<file path="src/rtl/uart_regs_pkg.sv">
// ============================================================================
// uart_regs_pkg
// ----------------------------------------------------------------------------
// Shared definitions for the UART peripheral register bank.
//
// Contents:
//   UART_DATA_W           default register / read-data width
//   REG_CTRL .. REG_BAUD  register index map of the UART register bank
//   rd_state_t            read-port response state (IDLE / RESP)
//   UART_COR_MASK_DEFAULT clear-on-read mask for the standard 4-register bank
//                         (only STATUS clears on read)
// ============================================================================
package uart_regs_pkg;

    // Default width of every UART register and of the read-data path.
    localparam int UART_DATA_W = 32;

    // Number of registers in the standard UART bank.
    localparam int UART_N_REGS = 4;

    // Register index map.
    localparam int REG_CTRL   = 0;
    localparam int REG_DATA   = 1;
    localparam int REG_STATUS = 2;
    localparam int REG_BAUD   = 3;

    // Read-port response state: IDLE holds no response, RESP presents one.
    typedef enum logic [0:0] {
        IDLE = 1'b0,
        RESP = 1'b1
    } rd_state_t;

    // STATUS carries sticky event flags that the owner clears once software
    // has read them, so it is the only clear-on-read register by default.
    localparam logic [UART_N_REGS-1:0] UART_COR_MASK_DEFAULT =
        UART_N_REGS'(1) << REG_STATUS;

endpackage : uart_regs_pkg

</file>
<file path="src/rtl/uart_reg_rd_port.sv">
// ============================================================================
// uart_reg_rd_port
// ----------------------------------------------------------------------------
// Registered read port for the UART register bank. A request is accepted
// when rd_req_i && rd_ready_o; one cycle later the selected register value
// is presented on rdata_o with rvalid_o high and is held until the consumer
// takes it (rvalid_o && rready_i). Out-of-range addresses return
// DEFAULT_DATA with rerr_o set. Registers flagged in COR_MASK get a one-cycle
// cor_clr_o pulse in the cycle after their read is accepted.
//
// Parameters:
//   DATA_W        register and read-data width
//   N_REGS        number of readable registers (>= 2)
//   ADDR_W        read address width
//   COR_MASK      bit k set -> register k is clear-on-read
//   DEFAULT_DATA  data returned for an invalid address
//
// Ports:
//   clk_i       in   clock, rising edge
//   rst_i       in   synchronous active-high reset
//   rd_req_i    in   read request
//   rd_addr_i   in   register index, sampled on accept
//   rd_ready_o  out  request can be accepted this cycle
//   regs_i      in   flattened register values, reg k at [k*DATA_W +: DATA_W]
//   rdata_o     out  response data
//   rvalid_o    out  response valid
//   rready_i    in   response consumed when rvalid_o && rready_i
//   rerr_o      out  response belongs to an invalid address
//   cor_clr_o   out  one-hot clear-on-read pulse, one cycle wide
// ============================================================================
module uart_reg_rd_port
    import uart_regs_pkg::*;
#(
    parameter int                 DATA_W       = UART_DATA_W,
    parameter int                 N_REGS       = 4,
    parameter int                 ADDR_W       = (N_REGS > 2) ? $clog2(N_REGS) : 1,
    parameter logic [N_REGS-1:0]  COR_MASK     = '0,
    parameter logic [31:0]        DEFAULT_DATA = 32'hDEAD_BEEF
) (
    input  logic                     clk_i,
    input  logic                     rst_i,
    input  logic                     rd_req_i,
    input  logic [ADDR_W-1:0]        rd_addr_i,
    output logic                     rd_ready_o,
    input  logic [N_REGS*DATA_W-1:0] regs_i,
    output logic [DATA_W-1:0]        rdata_o,
    output logic                     rvalid_o,
    input  logic                     rready_i,
    output logic                     rerr_o,
    output logic [N_REGS-1:0]        cor_clr_o
);

    // Invalid-address data, resized to the data width (truncated when
    // DATA_W is below 32 bits, zero-extended above).
    localparam logic [DATA_W-1:0] DEFAULT_RD = DATA_W'(DEFAULT_DATA);

    rd_state_t           state;
    logic                accept;
    logic                addr_valid;
    logic [DATA_W-1:0]   sel_data;
    logic [N_REGS-1:0]   addr_onehot;

    // A new request can be taken whenever no response is pending, or when
    // the pending one is being consumed in this very cycle. The rready_i
    // term is what allows a read every cycle without a bubble.
    assign rd_ready_o = (state == IDLE) || rready_i;
    assign accept     = rd_req_i && rd_ready_o;
    assign rvalid_o   = (state == RESP);

    // Address range check; non-power-of-two banks leave unused codes.
    assign addr_valid = int'(rd_addr_i) < N_REGS;

    // Register selector. Each register is compared against the address and
    // picked with a constant part-select, so an out-of-range address can
    // never index outside regs_i; it simply falls back to DEFAULT_RD.
    always_comb begin
        sel_data    = DEFAULT_RD;
        addr_onehot = '0;
        for (int k = 0; k < N_REGS; k++) begin
            if (int'(rd_addr_i) == k) begin
                sel_data       = regs_i[k*DATA_W +: DATA_W];
                addr_onehot[k] = 1'b1;
            end
        end
    end

    // Response state and data capture. Data is captured in the accept cycle,
    // so later changes of regs_i (including the owner's clear triggered by
    // cor_clr_o) never disturb the value being returned. After a handshake
    // without a new accept, rdata_o/rerr_o keep their last values.
    always_ff @(posedge clk_i) begin
        if (rst_i) begin
            state   <= IDLE;
            rdata_o <= '0;
            rerr_o  <= 1'b0;
        end else if (accept) begin
            state   <= RESP;
            rdata_o <= sel_data;
            rerr_o  <= !addr_valid;
        end else if ((state == RESP) && rready_i) begin
            state   <= IDLE;
        end
    end

    // Clear-on-read pulse, aligned with the response becoming valid. An
    // invalid address has an all-zero one-hot, so it never clears anything;
    // reset suppresses a pulse that would otherwise be due.
    always_ff @(posedge clk_i) begin
        if (rst_i) begin
            cor_clr_o <= '0;
        end else if (accept) begin
            cor_clr_o <= COR_MASK & addr_onehot;
        end else begin
            cor_clr_o <= '0;
        end
    end

endmodule : uart_reg_rd_port

</file>
<file path="config.mk">
export PLATFORM = ihp-sg13g2
export DESIGN_NAME = uart_reg_rd_port
export DESIGN_NICKNAME = d
export VERILOG_FILES = /design/src/rtl/uart_regs_pkg.sv /design/src/rtl/uart_reg_rd_port.sv
export SDC_FILE = /design/constraint.sdc
export NUM_CORES = 1
export LEC_CHECK = 0
export BUFFER_PORTS_ARGS = -buffer_cell sg13g2_buf_2
export CAP_MARGIN = 20
export CORE_MARGIN = 20
export CORE_UTILIZATION = 44
export CTS_CLUSTER_DIAMETER = 200
export DETAILED_ROUTE_END_ITERATION = 8
export PLACE_DENSITY_LB_ADDON = 0.2
export SLEW_MARGIN = 20
export SYNTH_ARGS = -nofsm -noshare
export SYNTH_HDL_FRONTEND = slang
export SYNTH_SLANG_ARGS = --single-unit
</file>
<file path="constraint.sdc">
create_clock -name clk_i -period 1 [get_ports clk_i]
set_input_delay 0.1 -clock clk_i [delete_from_list [all_inputs] [get_ports clk_i]]
set_output_delay 0.1 -clock clk_i [all_outputs]
set_load 0.02 [all_outputs]
</file>
<file path="ihp-sg13g2_excerpts/config.mk">
# From ihp-sg13g2/config.mk (excerpt)
# The design's config.mk overrides what is set with ?=.
export DONT_USE_CELLS += \
sg13g2_lgcp_1 \
sg13g2_sighold \
sg13g2_slgcp_1 \
sg13g2_dfrbp_2
export MIN_ROUTING_LAYER    ?= Metal2
export MAX_ROUTING_LAYER    ?= Metal5
</file>
<file path="ihp-sg13g2_excerpts/tech.lef">
# From ihp-sg13g2/lef/sg13g2_tech.lef (excerpt)
LAYER Metal1
  TYPE ROUTING ;
  DIRECTION HORIZONTAL ;
  PITCH 0.42 ;
  WIDTH 0.16 ;
END Metal1
LAYER Metal2
  TYPE ROUTING ;
  DIRECTION VERTICAL ;
  PITCH 0.48 ;
  WIDTH 0.20 ;
END Metal2
LAYER Metal3
  TYPE ROUTING ;
  DIRECTION HORIZONTAL ;
  PITCH 0.42 ;
  WIDTH 0.20 ;
END Metal3
LAYER Metal4
  TYPE ROUTING ;
  DIRECTION VERTICAL ;
  PITCH 0.48 ;
  WIDTH 0.20 ;
END Metal4
LAYER Metal5
  TYPE ROUTING ;
  DIRECTION HORIZONTAL ;
  PITCH 0.42 ;
  WIDTH 0.20 ;
END Metal5
# From ihp-sg13g2/lef/sg13g2_stdcell.lef (excerpt)
SITE CoreSite
  CLASS CORE ;
  SIZE 0.48 BY 3.78 ;
END CoreSite
</file>
<file path="ihp-sg13g2_excerpts/setRC.tcl">
# From ihp-sg13g2/setRC.tcl (excerpt)
# Resistance in kohm and capacitance in pF, per um of wire. Final timing uses extracted values instead.
set_layer_rc -layer Metal2 -resistance 2.53519E-03 -capacitance 1.69121E-04
set_layer_rc -layer Metal3 -resistance 1.54329E-03 -capacitance 1.82832E-04
set_layer_rc -layer Metal4 -resistance 6.31424E-04 -capacitance 1.66454E-04
set_layer_rc -layer Metal5 -resistance 6.84051E-04 -capacitance 8.57431E-05
set_wire_rc -signal -resistance 2.07259E-03 -capacitance 1.73072E-04
set_wire_rc -clock -resistance 2.48603E-03 -capacitance 1.44812E-04
</file>
<file path="ihp-sg13g2_excerpts/cells.lib">
/* Excerpt of the cell library that the flow read, with its values unchanged. It holds, for a
   selection of cell families, the type with the most instances after synthesis (run 1). It also
   covers part of the worst setup path after synthesis (run 1). Some of that path's arcs have their
   delay table, with only the index points near the path's slews and loads. Of an arc's conditions,
   only those that set its delay on the path are kept. Further tables are examples, with their first
   few index points only. Everything else is left out. */
/* ihp-sg13g2/lib/sg13g2_stdcell_typ_1p20V_25C.lib */
library (sg13g2_stdcell_typ_1p20V_25C) {
  delay_model : table_lookup;
  capacitive_load_unit (1,pf);
  leakage_power_unit : "1pW";
  time_unit : "1ns";
  voltage_unit : "1V";
  nom_temperature : 25;
  nom_voltage : 1.2;
  operating_conditions (sg13g2_stdcell_typ_1p20V_25C) {
    process : 1;
    temperature : 25;
    voltage : 1.2;
  }
  lu_table_template (TIMING_DELAY_7x7ds1) {
    variable_1 : input_net_transition;
    variable_2 : total_output_net_capacitance;
  }
  power_lut_template (passive_POWER_7x1ds1) {
    variable_1 : input_transition_time;
  }
  cell (sg13g2_buf_1) {
    area : 7.2576;
    pin (X) {
      direction : "output";
      function : "A";
      timing () {
        related_pin : "A";
        timing_sense : positive_unate;
        timing_type : combinational;
        cell_rise (TIMING_DELAY_7x7ds1) {
          index_1 ("0.0186, 0.0966");
          index_2 ("0.039, 0.0648");
          values ( \
            "0.158891, 0.230819", \
            "0.192875, 0.26469" \
          );
        }
      }
    }
    pin (A) {
      direction : "input";
      capacitance : 0.00226339;
    }
  }
  cell (sg13g2_dfrbpq_1) {
    area : 48.9888;
    cell_leakage_power : 510.516;
    pin (Q) {
      direction : "output";
      function : "IQ";
      timing () {
        related_pin : "CLK";
        timing_sense : non_unate;
        timing_type : rising_edge;
        cell_fall (TIMING_DELAY_7x7ds1) {
          index_1 ("0.0186, 0.0966");
          index_2 ("0.001, 0.0234, 0.039");
          values ( \
            "0.154285, 0.209118, 0.243731", \
            "0.191894, 0.246853, 0.281603" \
          );
        }
      }
    }
    pin (CLK) {
      direction : "input";
      capacitance : 0.00276968;
      internal_power () {
        rise_power (passive_POWER_7x1ds1) {
          index_1 ("0.0186, 0.0966");
          values ( \
            "0.0110468, 0.0106605" \
          );
        }
      }
    }
    pin (D) {
      direction : "input";
      capacitance : 0.00141962;
    }
    pin (RESET_B) {
      direction : "input";
      capacitance : 0.00508666;
    }
    ff (IQ,IQN) {
      clear : "RESET_B'";
      clocked_on : "CLK";
      next_state : "D";
    }
  }
  cell (sg13g2_inv_1) {
    area : 5.4432;
    cell_leakage_power : 63.0032;
    pin (Y) {
      direction : "output";
      function : "!(A)";
    }
    pin (A) {
      direction : "input";
      capacitance : 0.00286745;
    }
  }
  cell (sg13g2_mux4_1) {
    area : 38.1024;
    cell_leakage_power : 464.975;
    pin (X) {
      direction : "output";
      function : "(A0*(!S0*!S1))+(A1*(S0*!S1))+(A2*(!S0*S1))+(A3*(S0*S1))";
    }
    pin (A0) {
      direction : "input";
      capacitance : 0.0027824;
    }
    pin (A1) {
      direction : "input";
      capacitance : 0.00275974;
    }
    pin (A2) {
      direction : "input";
      capacitance : 0.00278105;
    }
    pin (A3) {
      direction : "input";
      capacitance : 0.00284281;
    }
    pin (S0) {
      direction : "input";
      capacitance : 0.00824878;
    }
    pin (S1) {
      direction : "input";
      capacitance : 0.00501805;
    }
  }
  cell (sg13g2_nand4_1) {
    area : 10.8864;
    cell_leakage_power : 91.5718;
    pin (Y) {
      direction : "output";
      function : "!(A*B*C*D)";
      timing () {
        related_pin : "C";
        timing_sense : negative_unate;
        timing_type : combinational;
        cell_fall (TIMING_DELAY_7x7ds1) {
          index_1 ("0.0966, 0.174, 0.3294, 0.6408");
          index_2 ("0.001, 0.0234, 0.039");
          values ( \
            "0.10484, 0.287102, 0.410026", \
            "0.122763, 0.31317, 0.436788", \
            "0.149237, 0.359991, 0.487556", \
            "0.184844, 0.43981, 0.57861" \
          );
        }
      }
    }
    pin (A) {
      direction : "input";
      capacitance : 0.00287103;
    }
    pin (B) {
      direction : "input";
      capacitance : 0.00301034;
    }
    pin (C) {
      direction : "input";
      capacitance : 0.00302907;
    }
    pin (D) {
      direction : "input";
      capacitance : 0.00299934;
    }
  }
  cell (sg13g2_o21ai_1) {
    area : 9.072;
    cell_leakage_power : 126.64;
    pin (Y) {
      direction : "output";
      function : "!((A1+A2)*B1)";
      timing () {
        related_pin : "B1";
        timing_sense : negative_unate;
        timing_type : combinational;
        when : "(!A1 * A2)";
        cell_rise (TIMING_DELAY_7x7ds1) {
          index_1 ("0.0186, 0.0966");
          index_2 ("0.001, 0.0234, 0.039");
          values ( \
            "0.0262113, 0.103863, 0.156151", \
            "0.049992, 0.147256, 0.200681" \
          );
        }
      }
    }
    pin (A1) {
      direction : "input";
      capacitance : 0.00337155;
    }
    pin (A2) {
      direction : "input";
      capacitance : 0.0033406;
    }
    pin (B1) {
      direction : "input";
      capacitance : 0.00320963;
    }
  }
}
</file>
[The excerpt's cells in the synthesized netlist (run 1)]
Cells by type
  inv_1: count 34, area 185.1 um^2
  dfrbpq_1: count 33, area 1616.6 um^2
  mux4_1: count 32, area 1219.3 um^2
  nand4_1: count 32, area 348.4 um^2
  o21ai_1: count 32, area 290.3 um^2
  buf_1: count 15, area 108.9 um^2
  types not in the excerpt (9): count 18, area 344.7 um^2
  all cells: count 196, area 4113.2 um^2

[Worst setup path after synthesis (run 1), arc by arc]
Ideal clock, no wire load.
Start of the path
  path type: register -> register
  launch clock arrival: 0.0000 ns
Arc by arc
  dfrbpq_1: arc CLK -> Q, edges rise -> fall, input transition 0.0000 ns, fanout 2, load capacitance 0.0229 pF, arc delay 0.1989 ns, arrival at the output 0.1989 ns
  nand2b_1: arc B -> Y, edges fall -> rise, input transition 0.0773 ns, fanout 1, load capacitance 0.0039 pF, arc delay 0.0557 ns, arrival at the output 0.2546 ns
  buf_4: arc A -> X, edges rise -> rise, input transition 0.0419 ns, fanout 8, load capacitance 0.0223 pF, arc delay 0.1008 ns, arrival at the output 0.3554 ns
  buf_1: arc A -> X, edges rise -> rise, input transition 0.0402 ns, fanout 10, load capacitance 0.0482 pF, arc delay 0.1939 ns, arrival at the output 0.5494 ns
  nand4_1: arc C -> Y, edges rise -> fall, input transition 0.2038 ns, fanout 1, load capacitance 0.0031 pF, arc delay 0.1462 ns, arrival at the output 0.6956 ns
  o21ai_1: arc B1 -> Y, edges fall -> rise, input transition 0.0887 ns, fanout 1, load capacitance 0.0014 pF, arc delay 0.0493 ns, arrival at the output 0.7449 ns
At the end point
  data arrival time: 0.7449 ns
  data required time: 0.8737 ns
  setup slack: 0.1288 ns

==> results of run 1 <==
[per-layer routing]
metal	vias up	track usage, %	wire length [um]	share of wire (%)
Metal1	1192	-	-	-
Metal4	0	0	208	1.7
Metal3	43	13.7	5460	44
Metal2	1001	22.8	6810	55
Metal5	-	0	0	0
[cell usage in the layout, fill, tap and decap left out, drive strengths merged]
cell type / count
nand4: 32
tiehi: 33
o21ai: 32
buf: 209
inv: 41
dfrbpq: 33
mux4: 32
nand2b: 1
a21o: 1
a21oi: 1
tielo: 5
dlygate4sd3: 1
[worst max-delay path, stage by stage]
cell,delay [ns]
dlygate4sd3_1,0.37
buf_2,0.09
a21o_1,0.19
buf_2,0.16
o21ai_1,0.11
[state kept, by name, summed over array words and instances, names as in the netlist]
signal and cells:
rdata_o 32, rvalid_o 1
[report_power, final]
part / switching [mW] / internal [mW]
combinational: 0.327 / 0.402
sequential: 0.0301 / 1.90
clock: 0.321 / 0.350
[how the worst max path moves through the flow]
stage,startpoint,end
after detailed placement,rready_i,rdata_o[23]
after global routing,rvalid_o,rdata_o[26]
final,rst_i,rdata_o[23]
after global placement,rd_addr_i[0],rdata_o[20]
after CTS,rvalid_o,rdata_o[23]
after floorplan,rvalid_o,rdata_o[10]
[cells by family after synthesis]
kind of cell / share of synthesized area [%]
other: 0.353
multiplexers: 29.6
AND/OR/NAND/NOR: 8.69
flip-flops: 39.3
AO/OA/AOI/OAI: 7.59
buffers and inverters: 14.4
[timing repair]
item                                   CTS  global route
setup endpoints to repair                0            22
resized for setup                        0             4
endpoints found under the hold margin    1             0
hold buffers                             1             0
setup buffers                            0             0
[cell type report]
class	instances	area, um^2
clock inverter	7	38.1
fill	450	2730
inverter	34	187
tie	38	276
sequential	33	1620
multi-input combinational	99	1890
timing repair buffer	201	1890
clock buffer	9	131
[stage by stage]
step / worst slack (ns) / hold WS [ns] / power (mW) / util (%)
global placement: 0.0591 / 0.231 / 2.66 / 66.6
detailed placement: 0.0287 / 0.233 / 2.67 / 66.6
global route: 0.0133 / 0.106 / 3.46 / 68.8
CTS: 0.0139 / 0.0963 / 3.35 / 68.8
finish: 0.0532 / 0.105 / 3.33 / 68.8
floorplan: 0.129 / 0.153 / 2.37 / -
==> flow_summary.toml, run 1 <==
[placement]
portBuffers = 167
dpl-instance-area_mm2 = 0.00583
dp_hpwl_um = 10900
dp.cells = 404
place_congestion = 0.615

[synth]
synth-seq-cells = 33
postSynthCellCount = 196
synth_top_cell_area_share_pct = 39.3
synth_area_leaders = "dfrbpq_1 (39%), mux4_1 (30%), nand4_1 (8.5%), o21ai_1 (7.1%), inv_1 (4.5%)"
synth.avg_cell_area_um2 = 21.0
yosysMostFrequentCell = "inv_1"
yosysWarnings = 1
synth_cell_types = 15
synth_ff_type = "dfrbpq_1"
synth_area_leader_cell = "dfrbpq_1"
synth_common_cells = "inv_1 (34), dfrbpq_1 (33), mux4_1 (32), nand4_1 (32), o21ai_1 (32)"
netlist_area_mm2 = 0.00411
seq_area_frac_synth_pct = 39.3

[sta]
period_share_pct = 94.7
clock.fmax_mhz = 1060
hold_viol = 0
setup_tns_ns = 0
rsz0062_at_grt = "false"
relSlewSlack_pct = 93.5
fin_crit_ns = 0.947
slew_violations = 0
fin_skew_ns = 0.00342
fanout_violations = 0
worst_pin_slew_ns = 0.164
setup_viol = 0

[layout]
fin_nets = 550
area.growth.synth_to_final_pct = 46.5
antennaDiodeCount = 0
drive_gt1_share_pct = 46.1
final_cell_area_mm2 = 0.00603
layout.cells.non_filler = 421

[global_routing]
grt_pass1_wl_um = 17400
overflow = 0
grt_pass1_vias = 2355
grt_max_degree = 9
grt_usage_pct = 8.86
antenna_found_initial = 0

[power]
leakagePower_nw = 206
peakVddDrop_v = 0.00477
p_per_area_mw_per_mm2 = 553

[route]
routed_via_density = 5.31
ant_nets = 0
vias = 2236
drt_first_pass_iters = 4
drc = 0
routedWlPerCell_um = 29.6
drt_iter0_markers = 135
wl_um = 12500

[die]
die_h_um = 137
die_x_um = 137
taps = 0
io_pins = 173
initial_core_util_pct = 47.0
coreArea_mm2 = 0.00875
dieArea_mm2 = 0.0187
rows = 24

[run_status]
status = "completed"

[critical_path]
r2r-end = "rdata_o[23]"
crit_fanout = 8
start_kind = "input port"
arrival_ns = 1.03
crit_type = "in -> reg"
critPathRequiredTime_ns = 1.08
reg2regPathDepth = 4
r2r_slack_ns = 0.08
end_kind = "register"
r2r_start = "rvalid_o"

[min_path]
holdCritStartpoint = "rd_req_i"
hold_end = "rdata_o[22]"
whs_path_depth = 3
hp-class = "in -> reg"

[run]
drv_cap = 0

[clock_network]
clock_sinks = 33
cts_buffer_depth = 2
clockRootBuffer = "buf_4"
htreeDepth = 3
insertion_delay_ns = 0.22
clk_pin_slew_ns = 0.04
cts_tree = "built"
cts_buffers = 9
No activity file was read; power rests on OpenSTA's default activity.
==> run 2: changes to the inputs <==
Settings changed: ABC_AREA set to 1, CORE_UTILIZATION 44 to 45, PLACE_DENSITY set to 0.86, PLACE_DENSITY_LB_ADDON 0.2 to unset.
==> run 2 against run 1 <==
  * Critical endpoint is now rdata_o[8]
  * Register-to-register slack barely moved
  * Largest cell class unchanged
  * Critical path type is now reg -> reg
  * Area after synthesis rose by 3.1%
  * Die area rose by 0.59%
==> flow_summary.toml, run 2 <==
[run_status]
status = "completed"

[run]
drv_cap = 0

[layout]
final_cell_area_mm2 = 0.00625
largest_reg_flops = 32
drive_gt1_share_pct = 40.1
nFillCells = 479
final_util_pct = 71.4
multi_input_area_mm2 = 0.00225
final_common_cell = "buf_2"
area.growth.synth_to_final_pct = 47.3
final_cell_mix = "buf_2 (179), nand2_1 (61), o21ai_1 (50)"
fin_nets = 687
layout.cells.non_filler = 558
ff_latch_area_mm2 = 0.00162
regMostFlops = "rdata_o"
antennaDiodeCount = 0

[sta]
setup_viol = 0
setup_tns_ns = 0
worst_slack_ns = 0.0911
worst_pin_slew_ns = 0.166
slew_violations = 0
fanout_violations = 0
relSlewSlack_pct = 93.4
period_share_pct = 90.9
clock.fmax_mhz = 1100
hold_viol = 0
fin_crit_ns = 0.909
fin_skew_ns = 0.00262
rsz0062_at_grt = "false"

[critical_path]
slowest_stage = "dfrbpq_1"
start_kind = "register"
cp_num_cells = 7
slowest_delay_ns = 0.19
crit_fanout = 8
r2r_start = "rvalid_o"
crit_type = "reg -> reg"
path_buf_inv = 2
cp_top_family = "buffers and inverters"
reg2regPathDepth = 7
r2r_slack_ns = 0.09
crit_chain = "nand2_2, nand2_2, buf_1, buf_4, a21oi_1, nor2b_1, nor2_1"
crit_path_frequent_cell = "nand2_2"
cp-startpoint = "rvalid_o"
worstSetupEndpoint = "rdata_o[8]"
arrival_ns = 1.00
end_kind = "register"
r2r-end = "rdata_o[8]"
critPathRequiredTime_ns = 1.09

[synth]
synth_common_cells = "nand2_1 (61), o21ai_1 (50), a21oi_1 (41), dfrbpq_1 (33), nand3_1 (28)"
synth_top_cell_area_share_pct = 38.1
synth-simple-area-share_pct = 30.8
synth_compound_area_share_pct = 22.1
seq_area_frac_synth_pct = 38.1
synthMuxAreaShare_pct = 0
yosysMostFrequentCell = "nand2_1"
synth.avg_cell_area_um2 = 13.0
synthXorXnorAreaFrac_pct = 0
postSynthCellCount = 326
netlist_area_mm2 = 0.00424
synth-seq-cells = 33
synth_area_leader_cell = "dfrbpq_1"
synth_comb_area_leader = "simple AND/OR/NAND/NOR gates"
synth_area_leaders = "dfrbpq_1 (38%), o21ai_1 (11%), nand2_1 (10%), a21oi_1 (8.8%), nand3_1 (6.0%)"
synth_cell_types = 21
synth_ff_type = "dfrbpq_1"
yosysWarnings = 1

[clock_network]
cts_buffers = 9
cts_buffer_depth = 2
insertion_delay_ns = 0.22
postCtsSetupBuffers = 0
htreeDepth = 3
clk_pin_slew_ns = 0.04
clockRootBuffer = "buf_4"
cts_tree = "built"
cts.repair.resized = 0
clock_sinks = 33
holdBufCountCts = 0

[die]
die_x_um = 137
taps = 0
io_pins = 173
initial_core_util_pct = 48.5
rows = 24
die_h_um = 137
dieArea_mm2 = 0.0188
coreArea_mm2 = 0.00875

[placement]
dp_hpwl_um = 12000
place_congestion = 0.614
portBuffers = 167
dp.cells = 542
dp_slack_ns = 0.0687
dpl-instance-area_mm2 = 0.00608

[route]
drt_first_pass_iters = 4
drc = 0
routed_via_density = 5.23
ant_nets = 0
vias = 2916
routedWlPerCell_um = 24.9
drt_iter0_markers = 227
wl_um = 13900

[power]
peakVddDrop_v = 0.0112
p_per_area_mw_per_mm2 = 539
leakagePower_nw = 191

[global_routing]
grt_pass1_wl_um = 20600
grt_max_degree = 9
grt_pass1_vias = 3001
overflow = 0
grt_usage_pct = 9.90
antenna_found_initial = 0

[min_path]
hp-class = "in -> reg"
-- run 2: changes by cell type in the layout (fill, tap and decap cells not counted), sizes merged, moves of 18 or more --
cell,change
inv,-21
mux4,-32
nand2b,+22
o21ai,+18
a21oi,+47
nand3,+28
nand4,-27
nand2,+78
-- run 2: power breakdown --
part	internal [mW]	switching, mW
registers	1.90	0.0360
logic	0.340	0.392
clock network	0.350	0.342
total	2.60	0.770
-- run 2: worst min path at each step --
stage | from | end | slack (ns) | depth (start not counted)
global route | regs_i[99] | rdata_o[3] | 0.07 | 3
finish | regs_i[99] | rdata_o[3] | 0.08 | 3
detailed placement | rdata_o[11] | rdata_o[11] | 0.30 | 2
floorplan | rst_i | rdata_o[15] | 0.15 | 1
global placement | rdata_o[18] | rdata_o[18] | 0.29 | 2
CTS | regs_i[99] | rdata_o[3] | 0.08 | 3
-- run 2: kinds of logic (layout without fill, tap and decap cells) --
kind of cell           count (synthesis)  after routing
buffers and inverters                 39            235
and+or+nand+nor                      153            153
other                                  2             38
AOI/OAI and AO/OA                     99             99
DFF                                   33             33
-- run 2: worst min-delay path, stage by stage --
cell	delay [ns]
buf_2	0.06
a21oi_1	0.06
a21oi_1	0.06
-- run 2: cell type report --
cell class | count | share of cell area, %
multi-input combinational | 252 | 35.9
timing repair buffer | 206 | 29.7
sequential | 33 | 25.9
tie | 38 | 4.41
clock buffer | 9 | 2.09
inverter | 13 | 1.34
clock inverter | 7 | 0.610
-- run 2: through the flow --
| stage | hold slack, ns | total power, mW |
|---|---|---|
| finish | 0.0832 | 3.37 |
| global route | 0.0746 | 3.51 |
| CTS | 0.0789 | 3.38 |
| detailed placement | 0.301 | 2.69 |
| global placement | 0.294 | 2.67 |
| floorplan | 0.150 | 2.34 |
-- run 2: metal layers --
metal   global-route usage, %  up-vias  part of all wire (%)  wire, um
Metal2                   26.7     1289                    54      7550
Metal3                   14.4       97                    41      5730
Metal1                      -     1530                     -         -
Metal4                  0.171        0                   4.4       606
Metal5                      0        -                     0         0
==> run 3: changes to the inputs <==
Settings changed: CORE_UTILIZATION 45 to 41, HOLD_SLACK_MARGIN set to 0.15, PLACE_DENSITY 0.86 to 0.83.
Clock period 1 ns to 0.8 ns, I/O delays scaled along.
==> run 3 against run 2 <==
  * Non-clock buffer count rose by 88
  * Critical path type unchanged
  * The flow now finishes with violations (negative setup slack)
  * Sequential share of layout area fell by 5.4 points
  * Maximum frequency rose by 4.7%
  * Highest routed layer is now Metal5
  * Total power rose by 37%
  * Global-route usage rose by 1.8 points
  * Sequential power rose by 25%
  * Worst setup slack got worse by 0.16 ns
  * Combinational power rose by 78%
==> flow_summary.toml, run 3 (synthesis gave the netlist of run 2 again) <==
[placement]
dp.cells = 551
dp_slack_ns = -0.0990
place_congestion = 0.583
dp_hpwl_um = 12100
portBuffers = 167

[critical_path]
path_buf_inv = 2
end_kind = "register"
crit_fanout = 8
arrival_ns = 0.97
start_kind = "register"
crit_chain = "nand2_2, nand2_2, buf_8, buf_8, a21oi_2, nor2b_1, nor2_1"
slowest_stage = "dfrbpq_2"
crit_type = "reg -> reg"
slowest_delay_ns = 0.19
critPathRequiredTime_ns = 0.90
cp_top_family = "simple AND/OR/NAND/NOR gates"

[global_routing]
grt_pass1_vias = 3411
grt_pass1_wl_um = 25100
overflow = 0
antenna_found_initial = 0
grt_max_degree = 9
grt_usage_pct = 11.7

[die]
rows = 26
coreArea_mm2 = 0.00995
io_pins = 173
initial_core_util_pct = 42.6
die_x_um = 142
dieArea_mm2 = 0.0201
die_h_um = 142
taps = 0

[route]
routed_via_density = 5.48
vias = 3543
drt_iter0_markers = 371
routedWlPerCell_um = 27.1
ant_nets = 0
drt_first_pass_iters = 5
wl_um = 17500
drc = 0

[sta]
relSlewSlack_pct = 92.6
worst_slack_ns = -0.0677
fin_crit_ns = 0.868
period_share_pct = 108
setup_tns_ns = -0.734
fin_skew_ns = 0.00614
slew_violations = 0
rsz0062_at_grt = "true"
fanout_violations = 0
worst_pin_slew_ns = 0.186
clock.fmax_mhz = 1150
setup_viol = 28
hold_viol = 0

[layout]
layout.cells.non_filler = 646
final_cell_mix = "buf_2 (177), dlygate4sd3_1 (76), nand2_1 (57)"
largest_reg_flops = 32
regMostFlops = "rdata_o"
final_common_cell = "buf_2"
area.growth.synth_to_final_pct = 86.6
antennaDiodeCount = 0
fin_nets = 775
final_util_pct = 79.5
drive_gt1_share_pct = 40.4

[run]
drv_cap = 0

[power]
pwr-share-seq_pct = 52.9
peakVddDrop_v = 0.00925
finalPower_mw = 4.60
power_frac_comb_pct = 28.3
p_per_area_mw_per_mm2 = 581
p_int_mw = 3.53
p_switching_mw = 1.07
netSwitchingFraction_pct = 23.3
p_clk_share_pct = 18.8
leakagePower_nw = 213

[clock_network]
clk_pin_slew_ns = 0.05
insertion_delay_ns = 0.22
clockRootBuffer = "buf_4"
htreeDepth = 3
clock_sinks = 33
cts_buffers = 9
cts_tree = "built"
cts_buffer_depth = 2

[run_status]
status = "finished, violations left"
violations = "negative setup slack"

[min_path]
hp-class = "in -> reg"
-- run 3: changes by cell type in the layout (fill, tap and decap cells not counted), sizes merged --
cell	delta
dlygate4sd3	+76
buf	+12
-- run 3: area by class of cell --
class	count	area (um^2)
repair buffers	294	3420
multi-input cells	252	2340
fillers	389	2040
flip-flops and latches	33	1620
tie cells	38	276
clock buffers	9	131
inverters	13	87.1
clock inverters	7	38.1
-- run 3: worst reg2reg max path, stage by stage, from the launching register on --
cell and delay (ns):
dfrbpq_2 0.19, nand2_2 0.04, nand2_2 0.11, buf_8 0.12, buf_8 0.08, a21oi_2 0.05
nor2b_1 0.11, nor2_1 0.05
-- run 3: timing repair --
action,4_1_cts,5_1_grt
hold buffers,76,0
gates resized for setup,17,19
pin swaps,6,7
setup buffers,3,0
endpoints found under the hold margin,32,0
endpoints found under the setup margin,29,32
-- run 3: through the flow --
stage | instance area, um^2 | hold slack (ns)
CTS | 7800 | 0.150
finish | 7920 | 0.159
global route | 7920 | 0.150
global placement | 6270 | 0.293
floorplan | 4510 | 0.130
detailed placement | 6270 | 0.300
-- run 3: per-layer routing --
metal	vias up	wire (um)	global-route usage [%]
Metal5	-	19	0
Metal1	1709	-	-
Metal3	211	6320	14.7
Metal4	4	1390	0.636
Metal2	1619	9780	33.9
-- run 3: worst paths after layout --
| path | start | endpoint | slack, ns | depth (start not counted) |
|---|---|---|---|---|
| worst min-delay path | regs_i[26] | rdata_o[26] | 0.16 | 5 |
| worst min register to register | rdata_o[11] | rdata_o[11] | 0.31 | 2 |
| worst max-delay path | rvalid_o | rdata_o[14] | -0.07 | 7 |
| worst max register to register | rvalid_o | rdata_o[14] | -0.07 | 7 |
-- run 3: power by group through the flow --
stage | clock (mW) | combinational, mW | sequential, mW
floorplan | 0 | 0.408 | 2.52
global placement | 0 | 0.932 | 2.45
detailed placement | 0 | 0.953 | 2.45
CTS | 0.880 | 1.22 | 2.43
global route | 0.945 | 1.39 | 2.44
finish | 0.866 | 1.30 | 2.43
